===== config.mk =====
export PLATFORM = ihp-sg13g2
export DESIGN_NAME = fetch_ctrl
export DESIGN_NICKNAME = d
export VERILOG_FILES = /design/src/rtl/fetch_ctrl.sv
export SDC_FILE = /design/constraint.sdc
export NUM_CORES = 1
export LEC_CHECK = 0
export CAP_MARGIN = 15
export CORE_ASPECT_RATIO = 1.75
export CORE_MARGIN = 20
export CORE_UTILIZATION = 45
export DETAILED_ROUTE_END_ITERATION = 7
export DONT_BUFFER_PORTS = 1
export PLACE_DENSITY = 0.62
export RECOVER_POWER = 50
export SYNTH_ARGS = -nofsm -noshare
export SYNTH_HDL_FRONTEND = slang
export SYNTH_SLANG_ARGS = --single-unit

===== constraint.sdc =====
create_clock -name clk -period 1.35 [get_ports clk]
set_clock_uncertainty 0.1 [all_clocks]
set_input_delay 0.2025 -clock clk [delete_from_list [all_inputs] [get_ports clk]]
set_output_delay 0.2025 -clock clk [all_outputs]
set_load 0.01 [all_outputs]

===== src/rtl/fetch_ctrl.sv =====
// fetch_ctrl: instruction-fetch sequencer for a combinational instruction memory.
// Holds the byte-addressed PC, drives the word address, and captures fetched
// instructions into a one-entry valid/ready register toward decode. Applies
// redirects from execute (flushing the stale entry) and supports halting.
// Optional build macro MISALIGN_TRAP_EN: a redirect whose target is not
// word-aligned enters a TRAP state and raises fetch_fault until reset.
// Without it, the target's low two bits are ignored.
module fetch_ctrl #(
    parameter int              alen     = 6,
    parameter int              ilen     = 32,
    parameter logic [alen+1:0] RESET_PC = '0
) (
    input  logic            clk,
    input  logic            reset,
    output logic [alen-1:0] imem_addr,
    input  logic [ilen-1:0] imem_instr,
    input  logic            redirect,
    input  logic [alen+1:0] redirect_pc,
    input  logic            halt_req,
    output logic [ilen-1:0] instr,
    output logic [alen+1:0] instr_pc,
    output logic            instr_valid,
    input  logic            instr_ready,
    output logic            halted,
    output logic            fetch_fault
);

`ifdef MISALIGN_TRAP_EN
    typedef enum logic [1:0] {BOOT, RUN, HALT, TRAP} state_t;
`else
    typedef enum logic [1:0] {BOOT, RUN, HALT} state_t;
`endif

    state_t          state_q, state_d;
    logic [alen+1:0] pc_q, pc_d;
    logic [ilen-1:0] instr_q, instr_d;
    logic [alen+1:0] instr_pc_q, instr_pc_d;
    logic            valid_q, valid_d;
    logic            load;
    logic [alen+1:0] target_pc;

    // Redirect targets are always forced onto a word boundary.
    assign target_pc = {redirect_pc[alen+1:2], 2'b00};
    // The output register can take new data when empty or being drained now.
    assign load      = !valid_q || instr_ready;

`ifdef MISALIGN_TRAP_EN
    logic fault_q, fault_d;
    logic misaligned;
    assign misaligned  = |redirect_pc[1:0];
    assign fetch_fault = fault_q;
`else
    // Low target bits are deliberately discarded in this build.
    logic unused_target_lsbs;
    assign unused_target_lsbs = ^redirect_pc[1:0];
    assign fetch_fault        = 1'b0;
`endif

    assign imem_addr   = pc_q[alen+1:2];
    assign instr       = instr_q;
    assign instr_pc    = instr_pc_q;
    assign instr_valid = valid_q;
    assign halted      = (state_q == HALT);

    // Next-state logic: redirect beats halt, halt beats capture, else hold.
    always_comb begin
        state_d    = state_q;
        pc_d       = pc_q;
        instr_d    = instr_q;
        instr_pc_d = instr_pc_q;
        valid_d    = valid_q;
`ifdef MISALIGN_TRAP_EN
        fault_d    = fault_q;
`endif
        case (state_q)
            BOOT: begin
                state_d = RUN;
            end
            RUN: begin
                if (redirect) begin
                    valid_d = 1'b0;
`ifdef MISALIGN_TRAP_EN
                    if (misaligned) begin
                        state_d = TRAP;
                        fault_d = 1'b1;
                    end else begin
                        pc_d = target_pc;
                    end
`else
                    pc_d = target_pc;
`endif
                end else if (halt_req) begin
                    state_d = HALT;
                    if (instr_ready) valid_d = 1'b0;
                end else if (load) begin
                    instr_d    = imem_instr;
                    instr_pc_d = pc_q;
                    valid_d    = 1'b1;
                    pc_d       = pc_q + (alen+2)'(4);
                end
            end
            HALT: begin
                if (redirect) begin
                    valid_d = 1'b0;
`ifdef MISALIGN_TRAP_EN
                    if (misaligned) begin
                        state_d = TRAP;
                        fault_d = 1'b1;
                    end else begin
                        state_d = RUN;
                        pc_d    = target_pc;
                    end
`else
                    state_d = RUN;
                    pc_d    = target_pc;
`endif
                end else if (instr_ready) begin
                    valid_d = 1'b0;
                end
            end
            default: begin
                // TRAP (or an unreachable encoding): frozen until reset.
                state_d = state_q;
            end
        endcase
    end

    // State registers; reset overrides every other condition.
    always_ff @(posedge clk) begin
        if (reset) begin
            state_q    <= BOOT;
            pc_q       <= RESET_PC;
            instr_q    <= '0;
            instr_pc_q <= '0;
            valid_q    <= 1'b0;
        end else begin
            state_q    <= state_d;
            pc_q       <= pc_d;
            instr_q    <= instr_d;
            instr_pc_q <= instr_pc_d;
            valid_q    <= valid_d;
        end
    end

`ifdef MISALIGN_TRAP_EN
    // Sticky fault flag, cleared only by reset.
    always_ff @(posedge clk) begin
        if (reset) fault_q <= 1'b0;
        else       fault_q <= fault_d;
    end
`endif

endmodule

===== ihp-sg13g2_excerpts/config.mk =====
# From ihp-sg13g2/config.mk (excerpt)
# The design's config.mk overrides what is set with ?=.
export DONT_USE_CELLS += \
sg13g2_lgcp_1 \
sg13g2_sighold \
sg13g2_slgcp_1 \
sg13g2_dfrbp_2
export MIN_ROUTING_LAYER    ?= Metal2
export MAX_ROUTING_LAYER    ?= Metal5

===== ihp-sg13g2_excerpts/tech.lef =====
# From ihp-sg13g2/lef/sg13g2_tech.lef (excerpt)
LAYER Metal2
  TYPE ROUTING ;
  DIRECTION VERTICAL ;
  PITCH 0.48 ;
  WIDTH 0.20 ;
END Metal2
LAYER Metal3
  TYPE ROUTING ;
  DIRECTION HORIZONTAL ;
  PITCH 0.42 ;
  WIDTH 0.20 ;
END Metal3
LAYER Metal4
  TYPE ROUTING ;
  DIRECTION VERTICAL ;
  PITCH 0.48 ;
  WIDTH 0.20 ;
END Metal4
LAYER Metal5
  TYPE ROUTING ;
  DIRECTION HORIZONTAL ;
  PITCH 0.42 ;
  WIDTH 0.20 ;
END Metal5
# From ihp-sg13g2/lef/sg13g2_stdcell.lef (excerpt)
SITE CoreSite
  CLASS CORE ;
  SIZE 0.48 BY 3.78 ;
END CoreSite

===== ihp-sg13g2_excerpts/setRC.tcl =====
# From ihp-sg13g2/setRC.tcl (excerpt)
# Resistance in kohm and capacitance in pF, per um of wire. Final timing uses extracted values instead.
set_layer_rc -layer Metal2 -resistance 2.53519E-03 -capacitance 1.69121E-04
set_layer_rc -layer Metal3 -resistance 1.54329E-03 -capacitance 1.82832E-04
set_layer_rc -layer Metal4 -resistance 6.31424E-04 -capacitance 1.66454E-04
set_layer_rc -layer Metal5 -resistance 6.84051E-04 -capacitance 8.57431E-05
set_wire_rc -signal -resistance 2.07259E-03 -capacitance 1.73072E-04
set_wire_rc -clock -resistance 2.48603E-03 -capacitance 1.44812E-04

===== ihp-sg13g2_excerpts/cells.lib =====
/* Excerpt of the cell library that the flow read, with its values unchanged. It holds, for a
   selection of cell families, the type with the most total area after synthesis of the first run.
   It also covers part of the worst setup path after layout of the first run. Some of that path's
   arcs have their delay table, with only the index points near the path's slews and loads. Of an
   arc's conditions, only those that set its delay on the path are kept. The other tables are
   samples, cut to their first index points. Other cells, attributes and tables are omitted. */
/* ihp-sg13g2/lib/sg13g2_stdcell_typ_1p20V_25C.lib */
library (sg13g2_stdcell_typ_1p20V_25C) {
  delay_model : table_lookup;
  capacitive_load_unit (1,pf);
  leakage_power_unit : "1pW";
  time_unit : "1ns";
  voltage_unit : "1V";
  input_threshold_pct_fall : 50;
  input_threshold_pct_rise : 50;
  nom_temperature : 25;
  nom_voltage : 1.2;
  output_threshold_pct_fall : 50;
  output_threshold_pct_rise : 50;
  slew_lower_threshold_pct_fall : 20;
  slew_lower_threshold_pct_rise : 20;
  slew_upper_threshold_pct_fall : 80;
  slew_upper_threshold_pct_rise : 80;
  operating_conditions (sg13g2_stdcell_typ_1p20V_25C) {
    process : 1;
    temperature : 25;
    voltage : 1.2;
  }
  power_lut_template (POWER_7x7ds1) {
    variable_1 : input_transition_time;
    variable_2 : total_output_net_capacitance;
  }
  lu_table_template (TIMING_DELAY_7x7ds1) {
    variable_1 : input_net_transition;
    variable_2 : total_output_net_capacitance;
  }
  power_lut_template (passive_POWER_7x1ds1) {
    variable_1 : input_transition_time;
  }
  cell (sg13g2_a21oi_1) {
    area : 9.072;
    cell_leakage_power : 114.477;
    pin (Y) {
      direction : "output";
      function : "!((A1*A2)+B1)";
      max_capacitance : 0.3;
    }
    pin (A1) {
      direction : "input";
      capacitance : 0.00301392;
    }
    pin (A2) {
      direction : "input";
      capacitance : 0.00304949;
    }
    pin (B1) {
      direction : "input";
      capacitance : 0.00287829;
    }
  }
  cell (sg13g2_a22oi_1) {
    area : 10.8486;
    pin (Y) {
      direction : "output";
      function : "!((A1*A2)+(B1*B2))";
      max_capacitance : 0.3;
      timing () {
        related_pin : "B2";
        timing_sense : negative_unate;
        timing_type : combinational;
        when : "(A1 * !A2)";
        cell_rise (TIMING_DELAY_7x7ds1) {
          index_1 ("0.0186, 0.0966");
          index_2 ("0.001, 0.0234, 0.039");
          values ( \
            "0.0488768, 0.181292, 0.271338", \
            "0.0767183, 0.216653, 0.307048" \
          );
        }
      }
    }
    pin (A1) {
      direction : "input";
      capacitance : 0.00310361;
    }
    pin (A2) {
      direction : "input";
      capacitance : 0.00309569;
    }
    pin (B1) {
      direction : "input";
      capacitance : 0.00303787;
    }
    pin (B2) {
      direction : "input";
      capacitance : 0.00301539;
    }
  }
  cell (sg13g2_dfrbpq_1) {
    area : 48.9888;
    cell_leakage_power : 510.516;
    pin (Q) {
      direction : "output";
      function : "IQ";
      max_capacitance : 0.3;
      timing () {
        related_pin : "CLK";
        timing_sense : non_unate;
        timing_type : rising_edge;
        cell_rise (TIMING_DELAY_7x7ds1) {
          index_1 ("0.0186, 0.0966, 0.174");
          index_2 ("0.001, 0.0234");
          values ( \
            "0.156312, 0.221556", \
            "0.193883, 0.259702", \
            "0.219552, 0.28525" \
          );
        }
      }
    }
    pin (CLK) {
      direction : "input";
      capacitance : 0.00276968;
      internal_power () {
        rise_power (passive_POWER_7x1ds1) {
          index_1 ("0.0186, 0.0966");
          values ( \
            "0.0110468, 0.0106605" \
          );
        }
      }
    }
    pin (D) {
      direction : "input";
      capacitance : 0.00141962;
    }
    pin (RESET_B) {
      direction : "input";
      capacitance : 0.00508666;
    }
    ff (IQ,IQN) {
      clear : "RESET_B'";
      clocked_on : "CLK";
      next_state : "D";
    }
  }
  cell (sg13g2_dlygate4sd3_1) {
    area : 16.3296;
    pin (X) {
      direction : "output";
      function : "A";
      max_capacitance : 0.3;
      timing () {
        related_pin : "A";
        timing_sense : positive_unate;
        timing_type : combinational;
        cell_fall (TIMING_DELAY_7x7ds1) {
          index_1 ("0.0186, 0.0966");
          index_2 ("0.001, 0.0234");
          values ( \
            "0.35893, 0.437052", \
            "0.402075, 0.480173" \
          );
        }
      }
    }
    pin (A) {
      direction : "input";
      capacitance : 0.00150175;
    }
  }
  cell (sg13g2_inv_1) {
    area : 5.4432;
    pin (Y) {
      direction : "output";
      function : "!(A)";
      max_capacitance : 0.3;
      timing () {
        related_pin : "A";
        timing_sense : negative_unate;
        timing_type : combinational;
        cell_fall (TIMING_DELAY_7x7ds1) {
          index_1 ("0.0186, 0.0966, 0.174");
          index_2 ("0.001, 0.0234");
          values ( \
            "0.0198838, 0.0721482", \
            "0.0396842, 0.11785", \
            "0.0504068, 0.151895" \
          );
        }
      }
    }
    pin (A) {
      direction : "input";
      capacitance : 0.00286745;
    }
  }
  cell (sg13g2_nand2_1) {
    area : 7.2576;
    cell_leakage_power : 81.2456;
    pin (Y) {
      direction : "output";
      function : "!(A*B)";
      max_capacitance : 0.3;
      internal_power () {
        related_pin : "B";
        rise_power (POWER_7x7ds1) {
          index_1 ("0.0186, 0.0966, 0.174");
          index_2 ("0.001, 0.0234, 0.039");
          values ( \
            "0.00191815, 0.00206323, 0.00203896", \
            "0.00176814, 0.00192937, 0.00193448", \
            "0.00188254, 0.00186873, 0.00190522" \
          );
        }
      }
    }
    pin (A) {
      direction : "input";
      capacitance : 0.00288593;
    }
    pin (B) {
      direction : "input";
      capacitance : 0.00297812;
    }
  }
  cell (sg13g2_nor3_1) {
    area : 9.072;
    pin (Y) {
      direction : "output";
      function : "!(A+B+C)";
      max_capacitance : 0.3;
      timing () {
        related_pin : "B";
        timing_sense : negative_unate;
        timing_type : combinational;
        cell_fall (TIMING_DELAY_7x7ds1) {
          index_1 ("0.0186, 0.0966");
          index_2 ("0.001, 0.0234");
          values ( \
            "0.0273602, 0.0768107", \
            "0.0555303, 0.123415" \
          );
        }
      }
    }
    pin (A) {
      direction : "input";
      capacitance : 0.00301098;
    }
    pin (B) {
      direction : "input";
      capacitance : 0.00302226;
    }
    pin (C) {
      direction : "input";
      capacitance : 0.00289876;
    }
  }
}

Word-level counts from Yosys, hierarchy flattened

Index checks and enable logic that the tools add are counted.

$add $sub $neg: 1
Equal/unequal tests: 8
Muxes and demuxes: 15
Bitwise operators: 2
Reduce and logical (&&, ||, !) cells: 9

Operators by type and width:

| kind                | count |
|---|---|
| $mux 8              | 4 |
| $pmux 8 s2          | 1 |
| $reduce_and 4->1    | 3 |
| $add 8x3->8 const B | 1 |
| $mux 2              | 3 |
| $ne 2x2->1 const B  | 3 |
| $ne 3x3->1 const B  | 2 |
| $pmux 2 s3          | 1 |
| $mux 1              | 5 |
| $ne 4x4->1 const B  | 1 |
| $reduce_bool 3->1   | 1 |
| $eq 2x1->1 const B  | 1 |
| $eq 2x2->1 const B  | 1 |
| $logic_not 2->1     | 1 |
| $not 1->1           | 2 |
| $pmux 1 s2          | 1 |
| $reduce_and 2->1    | 1 |
| $reduce_bool 2->1   | 1 |
| $logic_not 1->1     | 1 |
| $logic_or 1x1->1    | 1 |

Flip-flop bits (word level): 51
Bits of input ports: 45
Output and inout port bits: 49

Logic depth before layout (Yosys ltp)

Gate-level depths: netlist of the first run.

Depth after elaboration: 6
Mapped depth: 7
Depth with buffers taken out: 5

Worst setup path after synthesis of the first run

Ideal clock, no wire load.

Path kind: reg2reg
Start point: register state_q[1]
End point: register pc_q[4]
Arrival: 0.816 ns
Required time: 1.125 ns
Setup slack: 0.310 ns
Stages on the path, launching flop included: 7
Path buffers: 1
Clock period less this slack: 1.040 ns
Cells stage by stage: dfrbpq_1 > nor2b_2 > buf_8 > o21ai_1 > nor2b_2 > o21ai_1 > a21oi_2

Word-level cells in the longest chain between the ends: 3

RTL lines:

| item                                                      | RTL line | source |
|---|---|---|
| start, declared                                           | 34       | `state_t state_q, state_d;` |
| start signal, assigned                                    | 137      | `state_q <= state_d;` |
| $eq 2x2->1 (*)                                            | -        |  |
| named net halted                                          | 24       | `output logic halted,` |
| $ne 2x2->1 (no line) or $reduce_bool 2->1 (tied branches) | -        |  |
| $reduce_and 4->1 (no line)                                | -        |  |
| end signal, assigned                                      | 138      | `pc_q <= pc_d;` |
| end, declared                                             | 35       | `logic [alen+1:0] pc_q, pc_d;` |

Mark *: on every way through the listed nets, which the timed path passes. The rest lies on a longest branch.
A chain may end at the register's enable or synchronous reset.

Worst setup path in the final report of the first run

Start point: register state_q[1]
End point: register valid_q (netlist: instr_valid)

Word-level cells in the longest chain between the ends: 3

RTL lines:

| item                                                      | RTL line | source |
|---|---|---|
| $eq 2x1->1 or $eq 2x2->1 (tied branches)                  | 75       | `case (state_q)` |
| $ne 4x4->1 (no line) or $reduce_bool 2->1 (tied branches) | -        |  |
| $reduce_and 2->1 (no line)                                | -        |  |
| end signal, assigned                                      | 141      | `valid_q <= valid_d;` |
| end, declared                                             | 38       | `logic valid_q, valid_d;` |

Parallel ways exist; a longest one is shown, timed or not.

The excerpt's cells in the synthesized netlist of the first run

Cells by type:

| cell             | count | area of all instances (sq um) |
|---|---|---|
| dfrbpq_1         | 47    | 2302.5 |
| nand2_1          | 78    | 566.1 |
| a21oi_1          | 46    | 417.3 |
| nor3_1           | 4     | 36.3 |
| inv_1            | 4     | 21.8 |
| a22oi_1          | 1     | 10.8 |
| other types (22) | 65    | 700.4 |
| all cells        | 245   | 4055.1 |

Cell delays on the worst setup path of the routed design of the first run

With extracted wires. A load is pins plus wire; the timer also models wire resistance, so a delay can differ from the table's value at that load.

Path kind: reg2reg
Clock arrival at the launching flip-flop: 0.2334 ns

Arc by arc:

| cell          | timing arc | edges        | wire delay to the input (ns) | input transition (ns) | output load (pF) | arc delay (ns) |
|---|---|---|---|---|---|---|
| dfrbpq_1      | CLK -> Q   | rise -> rise | 0.0000                       | 0.0529                | 0.0173           | 0.2203 |
| nor2b_2       | B_N -> Y   | rise -> rise | 0.0002                       | 0.0780                | 0.0189           | 0.1604 |
| buf_2         | A -> X     | rise -> rise | 0.0002                       | 0.0998                | 0.0247           | 0.1312 |
| inv_1         | A -> Y     | rise -> fall | 0.0004                       | 0.0617                | 0.0035           | 0.0382 |
| a22oi_1       | B2 -> Y    | fall -> rise | 0.0000                       | 0.0250                | 0.0038           | 0.0676 |
| nor3_1        | B -> Y     | rise -> fall | 0.0000                       | 0.0746                | 0.0024           | 0.0516 |
| dlygate4sd3_1 | A -> X     | fall -> fall | 0.0000                       | 0.0332                | 0.0036           | 0.3762 |

Arrival: 1.2796 ns
Required time: 1.3722 ns
Setup slack: 0.0926 ns

==> results of run 1 <==
## worst max-delay path, delay by kind of cell, from the launching register on
kind,cells,cell delay [ns]
compound gates,1,0.07
buf+inv,3,0.55
flops,1,0.22
simple gates,2,0.21
## flip-flops by register name (all words and copies together), names as in the netlist
register and count:
instr_valid 1, pc_q 6, instr 32, state_q 2, instr_pc 6
## through the flow
stage          hold WS [ns]  setup WS (ns)
2_1_floorplan         0.203          0.310
3_3_place_gp          0.170         0.0396
3_5_place_dp          0.173         0.0391
4_1_cts             -0.0756         0.0132
5_1_grt              0.0148       -0.00916
6_report             0.0213         0.0926
## layout by cell type (no fill, tap or decap)
master,instances
a21o_1,1
a21oi_1,46
a21oi_2,3
a221oi_1,1
a22oi_1,1
and2_1,5
and4_1,1
buf_1,10
buf_16,1
buf_2,10
buf_4,10
dfrbpq_1,47
dlygate4sd3_1,35
inv_1,5
nand2_1,78
nand2b_1,2
nand2b_2,1
nand3_1,2
nand3b_1,1
nor2_1,4
nor2b_2,4
nor3_1,4
nor3_2,1
nor4_1,3
nor4_2,1
o21ai_1,10
or2_1,4
tiehi,47
tielo,3
## cell families (layout without fill, tap and decap cells)
kind of cell    count (synthesis)  count (layout)  synth area share, %
simple gates                  111             111                 22.5
compound gates                 62              62                 14.5
buf+inv                        23              71                 5.82
flops                          47              47                 56.8
other cells                     2              50                0.358
## worst min path at each step
stage / cells past startpoint / startpoint / endpoint
after CTS: 1 / reset / instr[28]
after floorplan: 2 / instr[0] / instr[0]
after detailed placement: 1 / reset / instr[31]
after global routing: 2 / reset / pc_q[3]
final: 2 / reset / pc_q[5]
after global placement: 1 / reset / instr[28]
## power by group
| group | internal, W | switching (W) |
|---|---|---|
| combinational | 0.000112 | 0.000106 |
| sequential | 0.00194 | 0.0000412 |
| clock | 0.000248 | 0.000302 |
## timing repair
item	4_1_cts	5_1_grt
endpoints found under the setup margin	0	28
resized for setup	0	7
endpoints found under the hold margin	47	44
setup buffers	0	5
hold buffers	3	33
## layer usage
layer | up-vias | routed length [µm] | share of wire (%) | global-route usage, %
Metal3 | 33 | 3410 | 37 | 8.84
Metal5 | - | 0 | 0 | 0
Metal1 | 987 | - | - | -
Metal4 | 0 | 153 | 1.7 | 0
Metal2 | 823 | 5660 | 61 | 18.5
## cell type report
cell class              instances  share of cell area (%)
flip-flops and latches         47                    45.0
multi-input cells             173                    29.3
repair buffers                 57                    15.5
tie cells                      50                    7.09
clock buffers                   9                    2.55
inverters                       4                   0.425
clock inverters                 1                   0.106
==> impl_metrics.tcl, run 1 <==
set metrics [dict create \
    startpoint_type "flop" \
    stdcell_area_um2 5120 \
    antenna_found_initial 0 \
    yosysWarnings 1 \
    drt-total-wl_mm 9.23 \
    setup_tns_ns 0 \
    cp_slowest_cell "dlygate4sd3_1" \
    antennaDiodeCount 0 \
    dpl_cell_area_um2 4310 \
    syn_area_um2 4060 \
    cts_sinks 47 \
    drv_fanout 1 \
    ir_worst_vdd_mv 2.95 \
    cp_max_fo 5 \
    place_inst 290 \
    synthTopCellsByCount "nand2_1, dfrbpq_1, a21oi_1, buf_1, o21ai_1" \
    grt_pass1_vias 1728 \
    vias 1843 \
    dr.pass1.iters 4 \
    regArea_um2 2300 \
    avgSynthCellArea_um2 16.6 \
    synth_ff_type "dfrbpq_1" \
    clkTransAtPathRegs_ns 0.05 \
    slew_viol_final 0 \
    place.gp.congestion 0.515 \
    synthTopCellsByArea "dfrbpq_1, nand2_1, a21oi_1" \
    cp-startpoint "state_q[1]" \
    dieHeight_um 166 \
    grt_overflow 0 \
    synth_top_area_cell "dfrbpq_1" \
    root_buffer "buf_4" \
    synthCells 245 \
    core_area_um2 8650 \
    viasPerCell 5.40 \
    setup_viol 0 \
    rows 32 \
    ys_types 28 \
    h-tree-depth 3 \
    max_freq_ghz 0.795 \
    powerDensity_nw_per_um2 537 \
    die-area_um2 18500 \
    synth.most_common_cell "nand2_1" \
    io_pins 94 \
    yosys_register_bits 47 \
    power.total_w 0.00275 \
    cp-end-kind "flop" \
    final-instance-count-excl-fill 341 \
    hold_class "in2reg" \
    tritoncts "built" \
    cts_made_buffers 9 \
    critical-path-max-stage-delay_ns 0.38 \
    required_ns 1.37 \
    leakage_nw 243 \
    area_growth_pct 26.3 \
    io_buffers 0 \
    violations "fanout limit" \
    max_cap_violations 0 \
    layout-drive-gt1-share_pct 9.09 \
    yosysTopAreaCellShare_pct 56.8 \
    ant_nets 0 \
    period_share_pct 93.1 \
    finalHoldViolCount 0 \
    clk_latency_ns 0.23 \
    r2r-end "instr_valid" \
    grt_max_degree 48 \
    chipWidth_um 112 \
    slew_headroom_pct 91.7 \
    yosysSeqAreaShare_pct 56.8 \
    post-route-min-period_ns 1.26 \
    routedWlPerCell_um 27.1 \
    worstRegToRegCells 6 \
    grt_usage_pct 6.49 \
    clock_path_buffers 2 \
    initial_core_util_pct 46.9 \
    drc 0 \
    multi_input_area_um2 1500 \
    r2r-start "state_q[1]" \
    tightestPinTransition_ns 0.209 \
    criticalPathCategory "reg2reg" \
    path_cells "nor2b_2 -> buf_2 -> inv_1 -> a22oi_1 -> nor3_1 -> dlygate4sd3_1" \
    r2r_slack_ns 0.09 \
    fin_nets 387 \
    drtIter0Drc 67 \
    fill_cells 485 \
    cp.arrival_ns 1.28 \
    endpoint "instr_valid" \
    dpl.hpwl_mm 6.65 \
    status "finished with violations" \
    taps 0 \
    grt_pass1_wl_mm 12.4 \
    fin_util_pct 59.2 \
]
Note: power is estimated with default switching activity, not from simulation.
==> inputs of run 2 (changes only) <==
--- a/config.mk
+++ b/config.mk
@@ -5,7 +5,7 @@
 export SDC_FILE = /design/constraint.sdc
 export NUM_CORES = 1
 export LEC_CHECK = 0
-export CAP_MARGIN = 15
+export ABC_AREA = 1
 export CORE_ASPECT_RATIO = 1.75
 export CORE_MARGIN = 20
 export CORE_UTILIZATION = 45
==> impl_metrics.tcl, run 2 <==
set metrics [dict create \
    status "finished clean" \
    ir_worst_vdd_mv 10.2 \
    startpoint_type "flop" \
    post-route-min-period_ns 1.23 \
    largest_reg_flops 32 \
    ys_types 21 \
    antennaDiodeCount 0 \
    cp_max_fo 7 \
    synth.most_common_cell "a21oi_1" \
    synth_top_area_cell "dfrbpq_1" \
    cts_sinks 47 \
    yosysSeqAreaShare_pct 56.9 \
    dpl.hpwl_mm 6.68 \
    clk_latency_ns 0.23 \
    wl_metal3_mm 3.23 \
    viasPerCell 5.30 \
    clkTransAtPathRegs_ns 0.05 \
    p_sw_share_pct 17.2 \
    period_share_pct 91.2 \
    p_clk_share_pct 19.3 \
    routedWlPerCell_um 23.7 \
    synth_ff_type "dfrbpq_1" \
    setup_tns_ns 0 \
    place.gp.congestion 0.516 \
    cp-end-kind "flop" \
    power.net_switching_w 0.000482 \
    synthCells 263 \
    initial_core_util_pct 46.8 \
    root_buffer "buf_4" \
    cp.arrival_ns 1.25 \
    clock_path_buffers 2 \
    p_int_w 0.00233 \
    rsz0062_at_grt "no" \
    taps 0 \
    yosys_register_bits 47 \
    comb_power_share_pct 8.2 \
    syn_area_um2 4050 \
    slew_headroom_pct 92.8 \
    use_metal2_pct 19.8 \
    powerDensity_nw_per_um2 558 \
    ant_nets 0 \
    wl_metal2_mm 5.14 \
    final_common_cell "a21oi_1" \
    use_metal4_pct 0 \
    mostFrequentLayoutCells "a21oi_1, inv_1, dfrbpq_1, tiehi, o21ai_1" \
    grt_usage_pct 6.61 \
    seqPwrFrac_pct 72.5 \
    io_pins 94 \
    core_area_um2 8650 \
    drv_fanout 0 \
    h-tree-depth 3 \
    finalHoldViolCount 0 \
    top_usage_layer "Metal2" \
    area_growth_pct 24.3 \
    synthTopCellsByCount "a21oi_1, dfrbpq_1, inv_1, o21ai_1, nand2_1" \
    max_cap_violations 0 \
    setup_viol 0 \
    regArea_um2 2300 \
    grt_max_degree 9 \
    wl_metal4_um 131 \
    multi_input_area_um2 1320 \
    max_freq_ghz 0.812 \
    vias 1898 \
    slew_viol_final 0 \
    dr.pass1.iters 4 \
    criticalPathCategory "reg2reg" \
    hold_class "in2reg" \
    layout-drive-gt1-share_pct 7.82 \
    yosysTopAreaCellShare_pct 56.9 \
    synthTopCellsByArea "dfrbpq_1, a21oi_1, o21ai_1" \
    use_metal3_pct 8.34 \
    place_inst 321 \
    final-instance-count-excl-fill 358 \
    cts_made_buffers 9 \
    yosysWarnings 1 \
    avgSynthCellArea_um2 15.4 \
    fill_cells 476 \
    grt_pass1_wl_mm 12.6 \
    drt-total-wl_mm 8.50 \
    tritoncts "built" \
    required_ns 1.36 \
    leakage_nw 250 \
    fin_nets 404 \
    drc 0 \
    dieHeight_um 165 \
    drtIter0Drc 62 \
    grt_overflow 0 \
    antenna_found_initial 0 \
    chipWidth_um 112 \
    tightestPinTransition_ns 0.180 \
    io_buffers 0 \
    die-area_um2 18500 \
    rows 32 \
    grt_pass1_vias 1793 \
]
-- run 2: cell types whose count changed after synthesis, moves of 4 or more --
cell,previous run,this run
o21ai_1,10,46
nand2_1,78,25
inv_1,4,46
nor2_1,4,10
or2_1,4,0
and2_1,5,0
nor2b_1,0,5
-- run 2: final timing paths --
kind                               startpoint         to  slack [ns]  cells past startpoint
worst min-delay path            imem_instr[2]   instr[2]        0.01                      2
worst min register to register      instr[12]  instr[12]        0.22                      2
worst max register to register     state_q[1]  instr[12]        0.12                      9
worst max-delay path               state_q[1]  instr[12]        0.12                      9
-- run 2: final cells by class --
type	instances	area share, %
sequential	47	45.8
multi-input combinational	150	26.3
timing repair buffer	51	12.4
tie	50	7.22
inverter	50	5.63
clock buffer	9	2.60
clock inverter	1	0.108
-- run 2: power groups by stage --
stage	Clock (W)	Combinational, W	Sequential [W]
after floorplan	0	0.000141	0.00204
after global placement	0	0.000172	0.00206
after detailed placement	0	0.000177	0.00206
after CTS	0.000570	0.000212	0.00204
after global routing	0.000621	0.000260	0.00204
final	0.000543	0.000229	0.00204
-- run 2: cell families (layout without fill, tap and decap cells) --
| logic type | after synthesis | count (layout) | share of synthesized area, % |
|---|---|---|---|
| and+or+nand+nor | 54 | 54 | 10.9 |
| xor gates and xnor gates | 2 | 2 | 0.717 |
| buffers and inverters | 64 | 111 | 10.1 |
| AOI/OAI and AO/OA | 94 | 94 | 21.1 |
| DFF | 47 | 47 | 56.9 |
| other | 2 | 50 | 0.359 |
-- run 2: critical path, cell delays in order (launching register included) --
cell,delay [ns]
dfrbpq_1,0.24
inv_2,0.05
nand2_2,0.08
nor2b_2,0.08
nand2_2,0.08
buf_4,0.10
buf_1,0.13
buf_1,0.12
o21ai_1,0.09
a21oi_1,0.04
-- run 2: through the flow --
| step | total power, W | hold WS [ns] | instance area (µm²) | worst slack, ns | utilization [%] |
|---|---|---|---|---|---|
| floorplan | 0.00218 | 0.161 | 4390 | 0.357 | - |
| global route | 0.00292 | 0.00268 | 5030 | 0.00937 | 58.1 |
| global placement | 0.00224 | 0.164 | 4460 | 0.126 | 51.6 |
| CTS | 0.00282 | 0.000372 | 4910 | 0.0902 | 56.8 |
| finish | 0.00281 | 0.0147 | 5030 | 0.119 | 58.1 |
| detailed placement | 0.00224 | 0.167 | 4460 | 0.113 | 51.6 |
-- run 2: metal layers --
metal   part of all wire [%]  vias up
Metal2                    60      831
Metal3                    38       43
Metal4                   1.5        0
Metal1                     -     1024
Metal5                     0        -
-- run 2: what timing repair did --
item / CTS / global route
endpoints found under the setup margin: 0 / 4
hold buffers: 19 / 6
endpoints found under the hold margin: 18 / 6
setup buffers: 0 / 2
gates resized for setup: 0 / 0
==> inputs of run 3 (changes only) <==
--- a/config.mk
+++ b/config.mk
@@ -11,7 +11,7 @@
 export CORE_UTILIZATION = 45
 export DETAILED_ROUTE_END_ITERATION = 7
 export DONT_BUFFER_PORTS = 1
-export PLACE_DENSITY = 0.62
+export PLACE_DENSITY = 0.72
 export RECOVER_POWER = 50
 export SYNTH_ARGS = -nofsm -noshare
 export SYNTH_HDL_FRONTEND = slang
==> impl_metrics.tcl, run 3 (same netlist as run 2, synthesis figures left out) <==
set metrics [dict create \
    r2r_slack_ns 0.12 \
    p_int_w 0.00230 \
    taps 0 \
    grt_overflow 0 \
    rows 32 \
    grt_pass1_vias 1753 \
    status "finished clean" \
    chipWidth_um 112 \
    comb_power_share_pct 7.4 \
    slew_viol_final 0 \
    tightestPinTransition_ns 0.213 \
    dr.pass1.iters 4 \
    multi_input_area_um2 1320 \
    clkTransAtPathRegs_ns 0.05 \
    grt_max_degree 9 \
    p_sw_share_pct 17.1 \
    final_common_cell "a21oi_1" \
    seqPwrFrac_pct 73.2 \
    finalHoldViolCount 0 \
    grt_usage_pct 6.42 \
    io_buffers 0 \
    r2r-start "state_q[0]" \
    h-tree-depth 3 \
    layout-drive-gt1-share_pct 8.16 \
    viasPerCell 5.39 \
    cp-startpoint "state_q[0]" \
    tritoncts "built" \
    leakage_nw 256 \
    period_share_pct 90.8 \
    p_clk_share_pct 19.4 \
    use_metal2_pct 19.1 \
    post-route-min-period_ns 1.23 \
    core_area_um2 8650 \
    dieHeight_um 165 \
    drtIter0Drc 88 \
    fill_cells 500 \
    routedWlPerCell_um 24.7 \
    startpoint_type "flop" \
    cts_sinks 47 \
    ir_worst_vdd_mv 8.12 \
    path_cells "nand2_2 -> nor2b_2 -> nand2_2 -> buf_4 -> buf_4 -> buf_1 -> o21ai_1 -> a21oi_1" \
    slew_headroom_pct 91.5 \
    dpl.hpwl_mm 6.70 \
    grt_pass1_wl_mm 12.3 \
    max_cap_violations 0 \
    setup_tns_ns 0 \
    drv_fanout 0 \
    cp_max_fo 7 \
    fin_nets 389 \
    hold_class "in2reg" \
    powerDensity_nw_per_um2 579 \
    die-area_um2 18500 \
    critical-path-max-stage-delay_ns 0.23 \
    worstRegToRegCells 8 \
    io_pins 94 \
    ant_nets 0 \
    vias 1849 \
    clk_latency_ns 0.23 \
    setup_viol 0 \
    drc 0 \
    cp-end-kind "flop" \
    antenna_found_initial 0 \
    mostFrequentLayoutCells "a21oi_1, inv_1, dfrbpq_1, tiehi, o21ai_1" \
    regArea_um2 2300 \
    clock_path_buffers 2 \
    cp.arrival_ns 1.23 \
    max_freq_ghz 0.815 \
    antennaDiodeCount 0 \
    initial_core_util_pct 46.8 \
    largest_reg_flops 32 \
    area_growth_pct 18.7 \
    endpoint "instr[9]" \
    criticalPathCategory "reg2reg" \
    place.gp.congestion 0.529 \
    r2r-end "instr[9]" \
    top_usage_layer "Metal2" \
    root_buffer "buf_4" \
    cp_slowest_cell "dfrbpq_1" \
    rsz0062_at_grt "no" \
    use_metal4_pct 0 \
    drt-total-wl_mm 8.46 \
    required_ns 1.36 \
    hold_slack_ns 0.0130 \
    power.net_switching_w 0.000477 \
    use_metal3_pct 8.16 \
    cts_made_buffers 9 \
]
## run 3: cell types whose count changed in the layout (fill, tap and decap cells not counted), sizes merged
| cell | change |
|---|---|
| buf | +1 |
| dlygate4sd3 | -16 |
## run 3: worst max-delay path: cells and delay by family, from the launching register on
| kind | cells | cell delay [ns] |
|---|---|---|
| compound gates | 2 | 0.18 |
| simple gates | 3 | 0.29 |
| buf+inv | 3 | 0.31 |
| flops | 1 | 0.23 |
## run 3: stage by stage
| step | util [%] | setup slack, ns | instance area, µm² | cells | power, W |
|---|---|---|---|---|---|
| after floorplan | - | 0.357 | 4390 | 311 | 0.00218 |
| after global placement | 51.8 | 0.134 | 4480 | 320 | 0.00224 |
| after detailed placement | 51.8 | 0.129 | 4480 | 320 | 0.00225 |
| after CTS | 53.7 | 0.107 | 4650 | 332 | 0.00279 |
| after global routing | 55.5 | 0.00926 | 4800 | 343 | 0.00289 |
| final | 55.5 | 0.124 | 4800 | 343 | 0.00278 |
## run 3: what timing repair did
action	CTS	global route
hold buffers	2	7
endpoints found under the hold margin	2	7
setup endpoints to repair	0	3
setup buffers	0	4
gates resized for setup	0	1
## run 3: worst min-delay path by stage
stage	start	to	depth (start not counted)
floorplan	reset	state_q[1]	1
global placement	reset	state_q[1]	1
detailed placement	reset	state_q[1]	1
CTS	imem_instr[28]	instr[28]	2
global route	imem_instr[15]	instr[15]	2
finish	imem_instr[1]	instr[1]	2
## run 3: cell type report
class / instances / area share, %
Multi-Input combinational cell: 150 / 27.6
Inverter: 50 / 5.89
Clock inverter: 1 / 0.113
Tie cell: 50 / 7.56
Clock buffer: 9 / 2.72
Timing Repair Buffer: 36 / 8.20
Sequential cell: 47 / 47.9
## run 3: power groups by stage
stage | Combinational, W | Sequential (W) | Clock [W]
CTS | 0.000185 | 0.00204 | 0.000561
global placement | 0.000174 | 0.00206 | 0
finish | 0.000205 | 0.00204 | 0.000540
floorplan | 0.000141 | 0.00204 | 0
global route | 0.000235 | 0.00204 | 0.000606
detailed placement | 0.000181 | 0.00207 | 0
## run 3: metal layers
metal,wire [µm],vias up
Metal2,5250,827
Metal5,0,-
Metal1,-,988
Metal4,117,0
Metal3,3090,34
